### config.mk
export PLATFORM = asap7
export DESIGN_NAME = bcd_countdown_timer
export DESIGN_NICKNAME = d
export VERILOG_FILES = /design/src/rtl/bcd_timer_pkg.sv /design/src/rtl/bcd_digit_down.sv /design/src/rtl/bcd_countdown_timer.sv
export SDC_FILE = /design/constraint.sdc
export NUM_CORES = 1
export LEC_CHECK = 0
export BUFFER_PORTS_ARGS = -buffer_cell BUFx2_ASAP7_75t_R
export CAP_MARGIN = 20
export CELL_PAD_IN_SITES_DETAIL_PLACEMENT = 2
export CELL_PAD_IN_SITES_GLOBAL_PLACEMENT = 2
export CORE_ASPECT_RATIO = 0.75
export CORE_MARGIN = 3
export CORE_UTILIZATION = 35
export CORNER = TC
export CTS_CLUSTER_DIAMETER = 8
export DETAILED_ROUTE_END_ITERATION = 10
export HOLD_SLACK_MARGIN = 10.0
export PLACE_DENSITY = 0.95
export SLEW_MARGIN = 20
export SYNTH_ARGS = -nofsm -noshare
export SYNTH_HDL_FRONTEND = slang
export SYNTH_SLANG_ARGS = --single-unit
### constraint.sdc
# times in ps, capacitances in fF
create_clock -name clk -period 530 [get_ports clk]
set_input_delay 132.5 -clock clk [delete_from_list [all_inputs] [get_ports clk]]
set_output_delay 132.5 -clock clk [all_outputs]
set_load 0.5 [all_outputs]
### src/rtl/bcd_timer_pkg.sv
// Shared types and helpers for the BCD countdown timer.
package bcd_timer_pkg;

    localparam int DIGIT_W = 4;

    typedef enum logic [1:0] {
        IDLE  = 2'd0,
        RUN   = 2'd1,
        PAUSE = 2'd2
    } state_t;

    // Digit 1 is the tens-of-seconds digit in mm:ss mode.
    function automatic logic [DIGIT_W-1:0] digit_max(input int index, input logic mm_ss);
        return (index == 1 && mm_ss) ? 4'd5 : 4'd9;
    endfunction

endpackage

### src/rtl/bcd_digit_down.sv
// One BCD down-counting digit with saturating load and wrap-to-MAX on borrow.
module bcd_digit_down
    import bcd_timer_pkg::*;
#(
    parameter logic [DIGIT_W-1:0] MAX = 4'd9
) (
    input  logic               clk,
    input  logic               clr,
    input  logic               load,
    input  logic [DIGIT_W-1:0] load_val,
    input  logic               dec,
    output logic [DIGIT_W-1:0] digit,
    output logic               is_zero,
    output logic               clamped_o
);

    logic over;

    assign over    = (load_val > MAX);
    assign is_zero = (digit == '0);

    always_ff @(posedge clk) begin
        if (clr) begin
            digit     <= '0;
            clamped_o <= 1'b0;
        end else if (load) begin
            digit     <= over ? MAX : load_val;
            clamped_o <= over;
        end else begin
            clamped_o <= 1'b0;
            if (dec) begin
                digit <= is_zero ? MAX : digit - 4'd1;
            end
        end
    end

endmodule

### src/rtl/bcd_countdown_timer.sv
// Multi-digit BCD countdown timer with run/pause control, halting at zero
// with a one-cycle done pulse.
module bcd_countdown_timer
    import bcd_timer_pkg::*;
#(
    parameter int NUM_DIGITS = 4,
    parameter int MM_SS      = 1
) (
    input  logic                          clk,
    input  logic                          clr,
    input  logic                          tick,
    input  logic                          load,
    input  logic [DIGIT_W*NUM_DIGITS-1:0] data,
    input  logic                          start,
    input  logic                          pause,
    output logic [DIGIT_W*NUM_DIGITS-1:0] out,
    output logic                          zero,
    output logic                          running,
    output logic                          done,
    output logic                          clamped
);

    state_t                state;
    logic [NUM_DIGITS-1:0] is_zero;
    logic [NUM_DIGITS-1:0] dec;
    logic [NUM_DIGITS-1:0] clamp_bits;
    logic [NUM_DIGITS:0]   lower_zero;
    logic                  run_tick;
    logic                  upper_zero;
    logic                  at_one;

    // load and pause both outrank tick, so either one suppresses the decrement.
    assign run_tick      = (state == RUN) && tick && !load && !pause;
    assign lower_zero[0] = 1'b1;

    generate
        for (genvar i = 0; i < NUM_DIGITS; i++) begin : g_digit
            assign lower_zero[i+1] = lower_zero[i] & is_zero[i];
            assign dec[i]          = run_tick & lower_zero[i];

            bcd_digit_down #(
                .MAX(digit_max(i, MM_SS != 0))
            ) u_digit (
                .clk      (clk),
                .clr      (clr),
                .load     (load),
                .load_val (data[DIGIT_W*i +: DIGIT_W]),
                .dec      (dec[i]),
                .digit    (out[DIGIT_W*i +: DIGIT_W]),
                .is_zero  (is_zero[i]),
                .clamped_o(clamp_bits[i])
            );
        end
    endgenerate

    always_comb begin
        upper_zero = 1'b1;
        for (int i = 1; i < NUM_DIGITS; i++) begin
            upper_zero = upper_zero & is_zero[i];
        end
    end

    // A decrement from exactly 1 is the only way the count reaches zero.
    assign at_one  = (out[DIGIT_W-1:0] == 4'd1) && upper_zero;
    assign zero    = lower_zero[NUM_DIGITS];
    assign running = (state == RUN);
    assign clamped = |clamp_bits;

    always_ff @(posedge clk) begin
        if (clr) begin
            state <= IDLE;
            done  <= 1'b0;
        end else begin
            done <= 1'b0;
            if (load) begin
                state <= IDLE;
            end else begin
                case (state)
                    IDLE: begin
                        if (!pause && start && !zero) state <= RUN;
                    end
                    RUN: begin
                        if (pause) begin
                            state <= PAUSE;
                        end else if (run_tick && at_one) begin
                            state <= IDLE;
                            done  <= 1'b1;
                        end
                    end
                    PAUSE: begin
                        if (!pause && start) state <= RUN;
                    end
                    default: state <= IDLE;
                endcase
            end
        end
    end

endmodule

After elaboration in Yosys (flattened, before gate mapping)
Index checks and enable logic that the tools add are counted.
{ "totals": {"regBits": 23, "input_bits": 22, "output_inout_bits": 20, "wordCells": 80} }
{ "op_classes": {"n_addsub": 4, "order_cmp": 4, "eq_ne": 6, "muxes": 22, "n_bitwise": 10, "n_reduce_logical": 24} }
{ "op_table": {"columns": ["operator", "n"], "rows": [
  ["$mux W4", 16],
  ["$logic_not A4 Y1", 4],
  ["$sub A4 B1 Y4 const B", 4],
  ["$gt A4 B4 Y1 const B", 3],
  ["$and A1 B1 Y1", 8],
  ["$mux W2", 4],
  ["$reduce_bool A2 Y1", 4],
  ["$reduce_or A4 Y1", 2],
  ["$logic_and A1 B1 Y1", 7],
  ["$pmux W2 S3", 1],
  ["$eq A4 B1 Y1 const B", 1],
  ["$gt A4 B3 Y1 const B", 1],
  ["$ne A2 B2 Y1 const B", 2],
  ["$reduce_or A2 Y1", 2],
  ["$logic_not A1 Y1", 3],
  ["$ne A3 B2 Y1 const B", 1],
  ["$reduce_and A3 Y1", 1],
  ["$eq A2 B1 Y1 const B", 1],
  ["$eq A2 B2 Y1 const B", 1],
  ["$logic_not A2 Y1", 1],
  ["$not A1 Y1", 2],
  ["$mux W1", 1]
]} }

Depth between registers and ports, before layout
Gate-level depths: netlist of run 1.
{ "logic_depth": {"depth_word": 8, "ltp_mapped": 7, "depth_no_buf": 5} }

Hierarchy
From an unflattened synthesis of run 1, not the netlist that was laid out.
{ "unflattened": {"cells_unflattened": 185, "hier_area_um2": 21.360} }
{ "by_module_without_submodules": {"columns": ["mod", "n_inst", "cells_per_inst", "area_per_inst_um2", "seq_area_each_um2"], "rows": [
  ["bcd_digit_down (g_digit[0].u_digit ...)", 3, 40, 4.549, 1.458],
  ["bcd_digit_down (g_digit[1].u_digit)", 1, 36, 4.097, 1.458],
  ["bcd_countdown_timer", 1, 29, 3.616, 0.875]
]} }

Worst setup path before layout of run 1
Ideal clock, no wire load.
{ "synth_path": {"path_kind": "register to output", "from": "register g_digit[1].u_digit.digit[0]", "to": "output port zero", "arrival_time_ps": 174.2, "required_time_ps": 397.5, "setup_slack_ps": 223.3, "path_stages_with_launch": 4, "n_path_buf": 0, "cell_sequence": "DFFHQNx1 > AND4x2 > AND5x1 > AND2x2"} }
{ "synth_between": {"elab_chain_len": 4} }
{ "synth_rtl": {"columns": ["element", "line_no", "source"], "rows": [
  ["start: declaration", "bcd_digit_down.sv:12", "output logic [DIGIT_W-1:0] digit,"],
  ["start signal: assignment", "bcd_digit_down.sv:27", "digit <= over ? MAX : load_val;"],
  ["start signal: assignment", "bcd_digit_down.sv:32", "digit <= is_zero ? MAX : digit - 4'd1;"],
  ["$logic_not A4 Y1", "bcd_digit_down.sv:20", "assign is_zero = (digit == '0);"],
  ["$and A1 B1 Y1 (3 in series)", "bcd_countdown_timer.sv:38", "assign lower_zero[i+1] = lower_zero[i] & is_zero[i];"],
  ["end: declaration", "bcd_countdown_timer.sv:17", "output logic zero,"]
]} }
Every way passes these cells.

Worst setup path after layout of run 1
Same ends and word-level chain as after synthesis.

==> reports/results.txt, run 1 <==
vias in the first global route: 1,739
die span in x: 14.7 um
Fmax: 2490 MHz
slowest stage delay, CP: 78 ps
Seq cells post-synth: 23
leakage power: 19.6 nW
library cells used by synthesis: 29
Synth Instances: 166
warnings from Yosys: 1
Slew @ Worst Pin: 113 ps
H-tree Lvls: 1
leading area contributor after synthesis: DFFHQNx1
CP Class: reg -> out
routability-driven placement congestion ratio: 0.514
Worst EP required: 398 ps
Post-CTS Repair Setup Buffers: 0
Clock Tree Root: BUFx2
CP Capture Type: output port
worst-path cell with the longest stage delay: DFFHQNx1
Seq/Total Area, Yosys: 33.4%
Num CTS Buffers: 3
Hold Buf Count CTS: 0
Diodes inserted: 0
Rel. slew slack: 64.7%
Buffers on Ports: 41
Routed wire per std cell: 2.35 um
Yosys top cell area share: 33.4%
Max Transition Viols Final: 0
Critical Path, Cell by Cell: AND4x2, AND5x1, AND2x2, BUFx2
RSZ-0062 raised after global routing: no
worst-case clock skew: 4.72 ps
Final Util: 44.3%
antenna viol nets, final: 0
synthesized area per cell: 0.121 um2
layout cell share with drive strength beyond 1: 38.6%
DRT Pass-1 Iters: 3
Synth area leaders: DFFHQNx1, INVx1, OA211x2
Clk pin slew, worst setup/hold paths: 41 ps
critical path data arrival time: 269 ps
Final Cycle Share: 75.8%
outcome: finished clean
Max-Cap Viols: 0
GRT Residual Overflow: 0
PnR worst setup slack: 128 ps
Critical Path Start Type: flip-flop
DPL Wire Length: 475 um
M2 wire length: 219 um
PostCTS Resize Cnt: 0
Place WS: 171 ps
via/cell ratio: 6.86
Die Y: 12.6 um
Core Region: 54.0 um2
Post-route DRC: 0
M3 WL: 262 um
DIE AREA: 185 um2
Synth Cell Area: 20.1 um2
clock latency on the worst-skew pair: 50 ps
Design Area, Final: 23.9 um2
placed insts: 244
synth-to-layout area growth: 19.0%
peak supply drop: 0.00156 V
Max Root-Sink Buffers: 2
Routed WL: 582 um
Syn Nets: 188
DR vias: 1,702
hold crit path type: reg -> reg
initial core utilization: 37.2%
CTS tree: done
dpl cell area: 23.5 um2
largest net degree at the start of global routing: 22
DRT iter0 DRCs: 27
Finished Layout Cells: 248
Hold Violations, Final: 0
# rows: 23
Sum Neg Setup Slack: 0 ps
Power per Cell Area: 5080 mW/mm2
Final nets: 225
Final setup viols: 0
Final min period: 402 ps
first-pass GRT wire length: 885 um
M4 WL: 66 um
Crit Path Max Fanout: 6
Clock Sinks: 23
gr usage total: 3.69%
# IOs: 42
worst max-delay path: cells and delay by family (launching register included):
kind	cells	cell delay [ps]
buffers and inverters	1	18
AND/OR/NAND/NOR	3	122
flip-flops	1	78
path summary, 6_finish.rpt:
path / cells past startpoint / slack (ps) / end / startpoint
worst min-delay path: 1 / 65 / g_digit[1].u_digit.digit[2] / g_digit[1].u_digit.digit[2]
worst max register to register: 5 / 248 / g_digit[2].u_digit.digit[0] / g_digit[1].u_digit.digit[0]
worst min register to register: 1 / 65 / g_digit[1].u_digit.digit[2] / g_digit[1].u_digit.digit[2]
worst max-delay path: 4 / 128 / zero / g_digit[1].u_digit.digit[0]
sequential cells by signal, indices dropped and copies added (netlist names):
register / flops
done: 1
g_digit.u_digit.clamped_o: 4
g_digit.u_digit.digit: 16
state: 2
report_power, final:
group	internal (mW)	switching [mW]
Combinational	0.0170	0.0156
Sequential	0.0547	0.00379
Clock	0.0138	0.0166
synthesized netlist by cell type:
master    count
DFFHQNx1     23
NAND2x1       3
AO32x1        6
NOR3x1        1
AND4x2        2
AOI21x1       1
XNOR2x2       2
OAI21x1      10
OA211x2      10
BUFx2         4
XOR2x2        1
BUFx3         2
INVx1        27
BUFx4f        1
AO33x2        1
OR3x1         5
OR5x1         2
NOR2x1        7
OA21x2        9
AOI221x1      1
AND3x1       11
AND5x1        4
AND4x1        8
BUFx6f        3
AO21x1       12
OR4x1         1
AOI211x1      1
AO221x1       1
AND2x2        7
cell families (layout without fill, tap and decap cells):
kind of cell | count (synthesis) | in the layout | share of synthesized area (%)
simple gates | 51 | 51 | 24.4
compound gates | 52 | 52 | 28.8
buf+inv | 37 | 73 | 11.0
flops | 23 | 23 | 33.4
xor+xnor | 3 | 3 | 2.40
stage by stage:
step	power, mW	hold WS, ps
floorplan	0.0852	61.7
global placement	0.0931	64.5
detailed placement	0.0935	66.3
CTS	0.122	65.2
global route	0.125	68.2
finish	0.121	64.7
area by class of cell:
type	instances	area [um2]
Timing Repair Buffer	42	3.08
Inverter	27	1.18
Clock buffer	4	0.423
Multi-Input combinational cell	106	11.2
Sequential cell	23	6.71
Tap cell	46	1.34
Fill cell	362	30.1
per-layer routing:
layer	track usage, %	share of wire (%)
M5	1.36	5.7
M3	6.94	45
M7	0	0
M4	2.46	11
M2	7.30	38
M6	0	0
cells in the final DEF (no fill, tap or decap), types with 4 or more instances in the layout:
cell	instances
OA211x2	10
DFFHQNx1	23
AND5x1	4
OR3x1	5
AND3x1	11
BUFx2	44
AO21x1	12
INVx1	27
AND2x2	7
OA21x2	9
AO32x1	6
AND4x1	8
NOR2x1	7
OAI21x1	10
Power figures use the tool's default switching activity.
==> inputs of run 2 (changes only) <==
- CORE_UTILIZATION: 35 -> 29
- PLACE_DENSITY: 0.95 -> 0.86
- clock period: 530 -> 340 ps (I/O delays scaled with it)
==> run 2 against run 1 <==
  * Sequential cell count unchanged
  * Clock skew down 0.48 ps
  * Count of clock-buffer cells in the layout unchanged
  * Critical path type unchanged
  * Sequential share of layout area down 1.4 points
  * Combinational power up 78%
  * Sequential power up 54%
  * Utilization down 5.2 points
  * Cell area up 5.4%
==> reports/results.txt, run 2 (synthesis results as in run 1) <==
Power per Cell Area: 7750 mW/mm2
DRT Pass-1 Iters: 4
worst-path cell with the longest stage delay: DFFHQNx1
slowest stage delay, CP: 64 ps
Tot Pwr: 0.195 mW
Worst EP required: 255 ps
DPL Wire Length: 486 um
Critical Path, Cell by Cell: AND4x2, AND5x1, AND2x2, BUFx2
Final min period: 330 ps
commonest non-fill, non-tap cell in the layout: BUFx2
gr busiest metal: M2
routability-driven placement congestion ratio: 0.511
Rel. slew slack: 75.0%
layout cell share with drive strength beyond 1: 42.5%
Design Area, Final: 25.2 um2
vias in the first global route: 1,673
top flop regs: g_digit.u_digit.digit x16, g_digit.u_digit.clamped_o x4, state x2
outcome: finished clean
Hold Slack: 53.5 ps
Fmax: 3030 MHz
largest reg by FF count: g_digit.u_digit.digit
first-pass GRT wire length: 900 um
Max Transition Viols Final: 0
Routed WL: 607 um
dpl cell area: 23.8 um2
CP startpoint: g_digit[1].u_digit.digit[1]
max reg flops: 16
leakage power: 21.3 nW
Core Region: 64.5 um2
Critical Path Start Type: flip-flop
Final nets: 237
most frequent cells in the layout: BUFx2, INVx1, DFFHQNx1, BUFx3, AO21x1
top cell family by delay on the critical path: simple AND/OR/NAND/NOR gates
gr usage total: 3.39%
DRT iter0 DRCs: 57
Slew @ Worst Pin: 80.2 ps
critical path data arrival time: 245 ps
WP buf/inv: 1
antenna viol nets, final: 0
CP Capture Type: output port
initial core utilization: 31.1%
GR M3 Demand/Resource: 5.64%
DR vias: 1,783
M2 Track Usage GR: 7.83%
CTS tree: done
die span in x: 15.6 um
largest net degree at the start of global routing: 18
# IOs: 42
hold crit path type: in -> reg
Num CTS Buffers: 3
Die Y: 13.2 um
# rows: 25
Sum Neg Setup Slack: 0 ps
Hold Violations, Final: 0
worst-case clock skew: 4.25 ps
CP Class: reg -> out
Max Root-Sink Buffers: 2
Final setup viols: 0
clock latency on the worst-skew pair: 50 ps
Clk pin slew, worst setup/hold paths: 42 ps
H-tree Lvls: 1
peak supply drop: 0.00208 V
Clock Sinks: 23
hold path start: clr
Max-Cap Viols: 0
Post-route DRC: 0
Crit Path Max Fanout: 3
synth-to-layout area growth: 25.4%
via/cell ratio: 6.75
Diodes inserted: 0
Final Cycle Share: 97.1%
DIE AREA: 206 um2
GRT Residual Overflow: 0
Worst R2R Start: g_digit[1].u_digit.digit[2]
Clock Tree Root: BUFx2
Buffers on Ports: 41
Routed wire per std cell: 2.30 um
GR Util M4: 2.40%
[run 2: metrics by stage]
| stage | setup slack [ps] | cells | utilization [%] |
|---|---|---|---|
| 3_5_place_dp | 44.7 | 250 | 36.8 |
| 6_report | 9.87 | 264 | 39.0 |
| 3_3_place_gp | 47.1 | 250 | 36.8 |
| 4_1_cts | 0.795 | 258 | 38.0 |
| 5_1_grt | -0.373 | 264 | 39.0 |
| 2_1_floorplan | 80.4 | 166 | - |
[run 2: final timing paths]
kind / endpoint / slack (ps) / cells past startpoint
setup / recovery: zero / 10 / 4
hold / removal: g_digit[3].u_digit.digit[2] / 54 / 2
setup reg to reg: g_digit[2].u_digit.digit[0] / 78 / 5
hold reg to reg: g_digit[1].u_digit.digit[3] / 66 / 2
[run 2: worst reg2reg max path, delay by kind of cell, from the launching register on]
| family | cells | stage delay (ps) |
|---|---|---|
| compound gates | 3 | 100 |
| flops | 1 | 63 |
| simple gates | 2 | 89 |
[run 2: per-layer routing]
metal,wire (um),up-vias
M2,255,965
M6,0,0
M4,80,22
M5,22,0
M7,0,-
M3,249,101
M1,-,695
[run 2: repair_timing]
action                     4_1_cts  5_1_grt
setup buffers                    4        6
setup endpoints to repair        1        1
gates resized for setup          0        2
pin swaps                        0        1
hold buffers                     0        0
[run 2: cell type report]
| cell class | instances | area (um2) |
|---|---|---|
| tap | 50 | 1.46 |
| multi-input combinational | 106 | 11.3 |
| inverter | 27 | 1.18 |
| timing repair buffer | 54 | 4.13 |
| fill | 413 | 39.3 |
| sequential | 23 | 6.71 |
| clock buffer | 4 | 0.423 |
[run 2: power by group]
group	internal (mW)	leakage, nW	total (mW)	switching [mW]
logic	0.0310	15.7	0.0580	0.0269
registers	0.0852	5.15	0.0898	0.00451
clock network	0.0215	0.512	0.0475	0.0260
total	0.138	21.3	0.195	0.0575
==> inputs of run 3 (changes only) <==
==> constraint.sdc (replaced) <==
# times in ps, capacitances in fF
create_clock -name clk -period 340 [get_ports clk]
set_input_delay 85 -clock clk [delete_from_list [all_inputs] [get_ports clk]]
set_output_delay 85 -clock clk [all_outputs]
set_load 1 [all_outputs]
==> run 3 against run 2 <==
  * Register-to-register slack barely moved
  * Cell area rose by 0.35%
  * Clock skew rose by 2.0 ps
  * Maximum frequency fell by 0.86%
  * Hold slack improved by 1.6 ps
  * Clock power rose by 1%
  * Critical path type unchanged
==> reports/results.txt, run 3 (synthesis results as in run 1) <==
Critical Path, Cell by Cell: AND4x2, AND5x1, AND2x2, BUFx2
Critical Path Start Type: flip-flop
Final min period: 333 ps
Finished Layout Cells: 265
Fmax: 3000 MHz
Max-Cap Viols: 0
commonest non-fill, non-tap cell in the layout: BUFx2
routability-driven placement congestion ratio: 0.506
hold crit path type: in -> reg
Clk pin slew, worst setup/hold paths: 45 ps
outcome: finished clean
Routed wire per std cell: 2.34 um
leakage power: 21.5 nW
Worst R2R Start: g_digit[1].u_digit.digit[1]
Final Util: 39.2%
Die Y: 13.2 um
largest reg by FF count: g_digit.u_digit.digit
max reg flops: 16
Max Used Layer: M5
GRT Residual Overflow: 0
layout cell share with drive strength beyond 1: 42.8%
Core Region: 64.5 um2
Final nets: 238
gr usage total: 3.51%
CP Capture Type: output port
Final setup viols: 0
M4 WL: 78 um
Num CTS Buffers: 3
top cell family by delay on the critical path: simple AND/OR/NAND/NOR gates
Design Area, Final: 25.3 um2
area occupied by multi-input gates: 11.3 um2
# rows: 25
Diodes inserted: 0
peak supply drop: 0.00188 V
DR vias: 1,747
top flop regs: g_digit.u_digit.digit x16, g_digit.u_digit.clamped_o x4, state x2
via/cell ratio: 6.59
antenna viol nets, final: 0
Rel. slew slack: 74.8%
most frequent cells in the layout: BUFx2, INVx1, DFFHQNx1, BUFx3, AO21x1
largest net degree at the start of global routing: 18
critical path data arrival time: 248 ps
CTS tree: done
M3 WL: 248 um
first-pass GRT wire length: 930 um
Final Cycle Share: 97.9%
Hold Buf Count CTS: 0
CP Class: reg -> out
Max Transition Viols Final: 0
Slew @ Worst Pin: 80.5 ps
hold path depth: 2
WHS Endpoint: g_digit[3].u_digit.digit[2]
r2r endpoint: g_digit[2].u_digit.digit[3]
worst-case clock skew: 6.24 ps
clock latency on the worst-skew pair: 52 ps
WP buf/inv: 1
DPL Wire Length: 481 um
flip-flop and latch area: 6.71 um2
Power per Cell Area: 7810 mW/mm2
die span in x: 15.6 um
Clock Tree Root: BUFx2
M2 wire length: 262 um
Post-route DRC: 0
Worst EP required: 255 ps
dpl cell area: 23.8 um2
r2r setup slk: 79 ps
DIE AREA: 206 um2
Buffers on Ports: 41
hold path start: clr
vias in the first global route: 1,690
# IOs: 42
worst-path cell with the longest stage delay: DFFHQNx1
Routed WL: 619 um
Clock Sinks: 23
synth-to-layout area growth: 25.9%
FF-to-FF path depth: 5
initial core utilization: 31.1%
Crit Path Max Fanout: 3
placed insts: 250
Max Root-Sink Buffers: 2
H-tree Lvls: 1
Filler cells: 421
slowest stage delay, CP: 64 ps
Hold Violations, Final: 0
DRT iter0 DRCs: 18
DRT Pass-1 Iters: 4
-- run 3: area by class of cell --
type                            instances  share of cell area, %
Multi-Input combinational cell        106                   44.7
Timing Repair Buffer                   55                   16.7
Sequential cell                        23                   26.5
Inverter                               27                   4.67
Tap cell                               50                   5.77
Clock buffer                            4                   1.67
-- run 3: worst max-delay path by stage --
stage | from | endpoint | slack (ps) | cells past startpoint
floorplan | g_digit[1].u_digit.digit[0] | zero | 80 | 3
global placement | load | g_digit[1].u_digit.digit[0] | 45 | 6
CTS | g_digit[2].u_digit.digit[2] | zero | 2 | 4
finish | g_digit[1].u_digit.digit[1] | zero | 7 | 4
detailed placement | load | g_digit[1].u_digit.digit[0] | 40 | 6
global route | g_digit[1].u_digit.digit[1] | zero | -2 | 4
-- run 3: where the power goes --
group	switching, mW	internal [mW]	total, mW
Sequential	0.00441	0.0852	0.0896
Combinational	0.0281	0.0314	0.0596
Clock	0.0267	0.0215	0.0482
Total	0.0593	0.138	0.197
-- run 3: what timing repair did --
action | 4_1_cts | 5_1_grt
gates cloned | 0 | 0
resized for setup | 2 | 0
setup buffers | 4 | 7
endpoints found under the setup margin | 1 | 1
pin swaps | 2 | 2
-- run 3: worst reg2reg max path, delay by kind of cell, from the launching register on --
kind / cells / stage delay [ps]
simple gates: 2 / 89
flops: 1 / 64
compound gates: 3 / 106
-- run 3: metal layers --
metal / vias to the layer above / global-route usage [%]
M6: 0 / 0
M7: - / 0
M1: 697 / -
M5: 0 / 1.30
M4: 23 / 2.55
M2: 948 / 7.80
M3: 79 / 5.68
-- run 3: metrics by stage --
step / power, mW / hold WS [ps] / setup slack [ps] / setup TNS, ps
6_report: 0.197 / 55.1 / 7.02 / 0
5_1_grt: 0.204 / 53.2 / -1.83 / -1.83
4_1_cts: 0.195 / 53.1 / 2.43 / 0
3_5_place_dp: 0.147 / 66.0 / 39.7 / 0
3_3_place_gp: 0.147 / 65.4 / 45.2 / 0
2_1_floorplan: 0.134 / 61.7 / 79.6 / 0
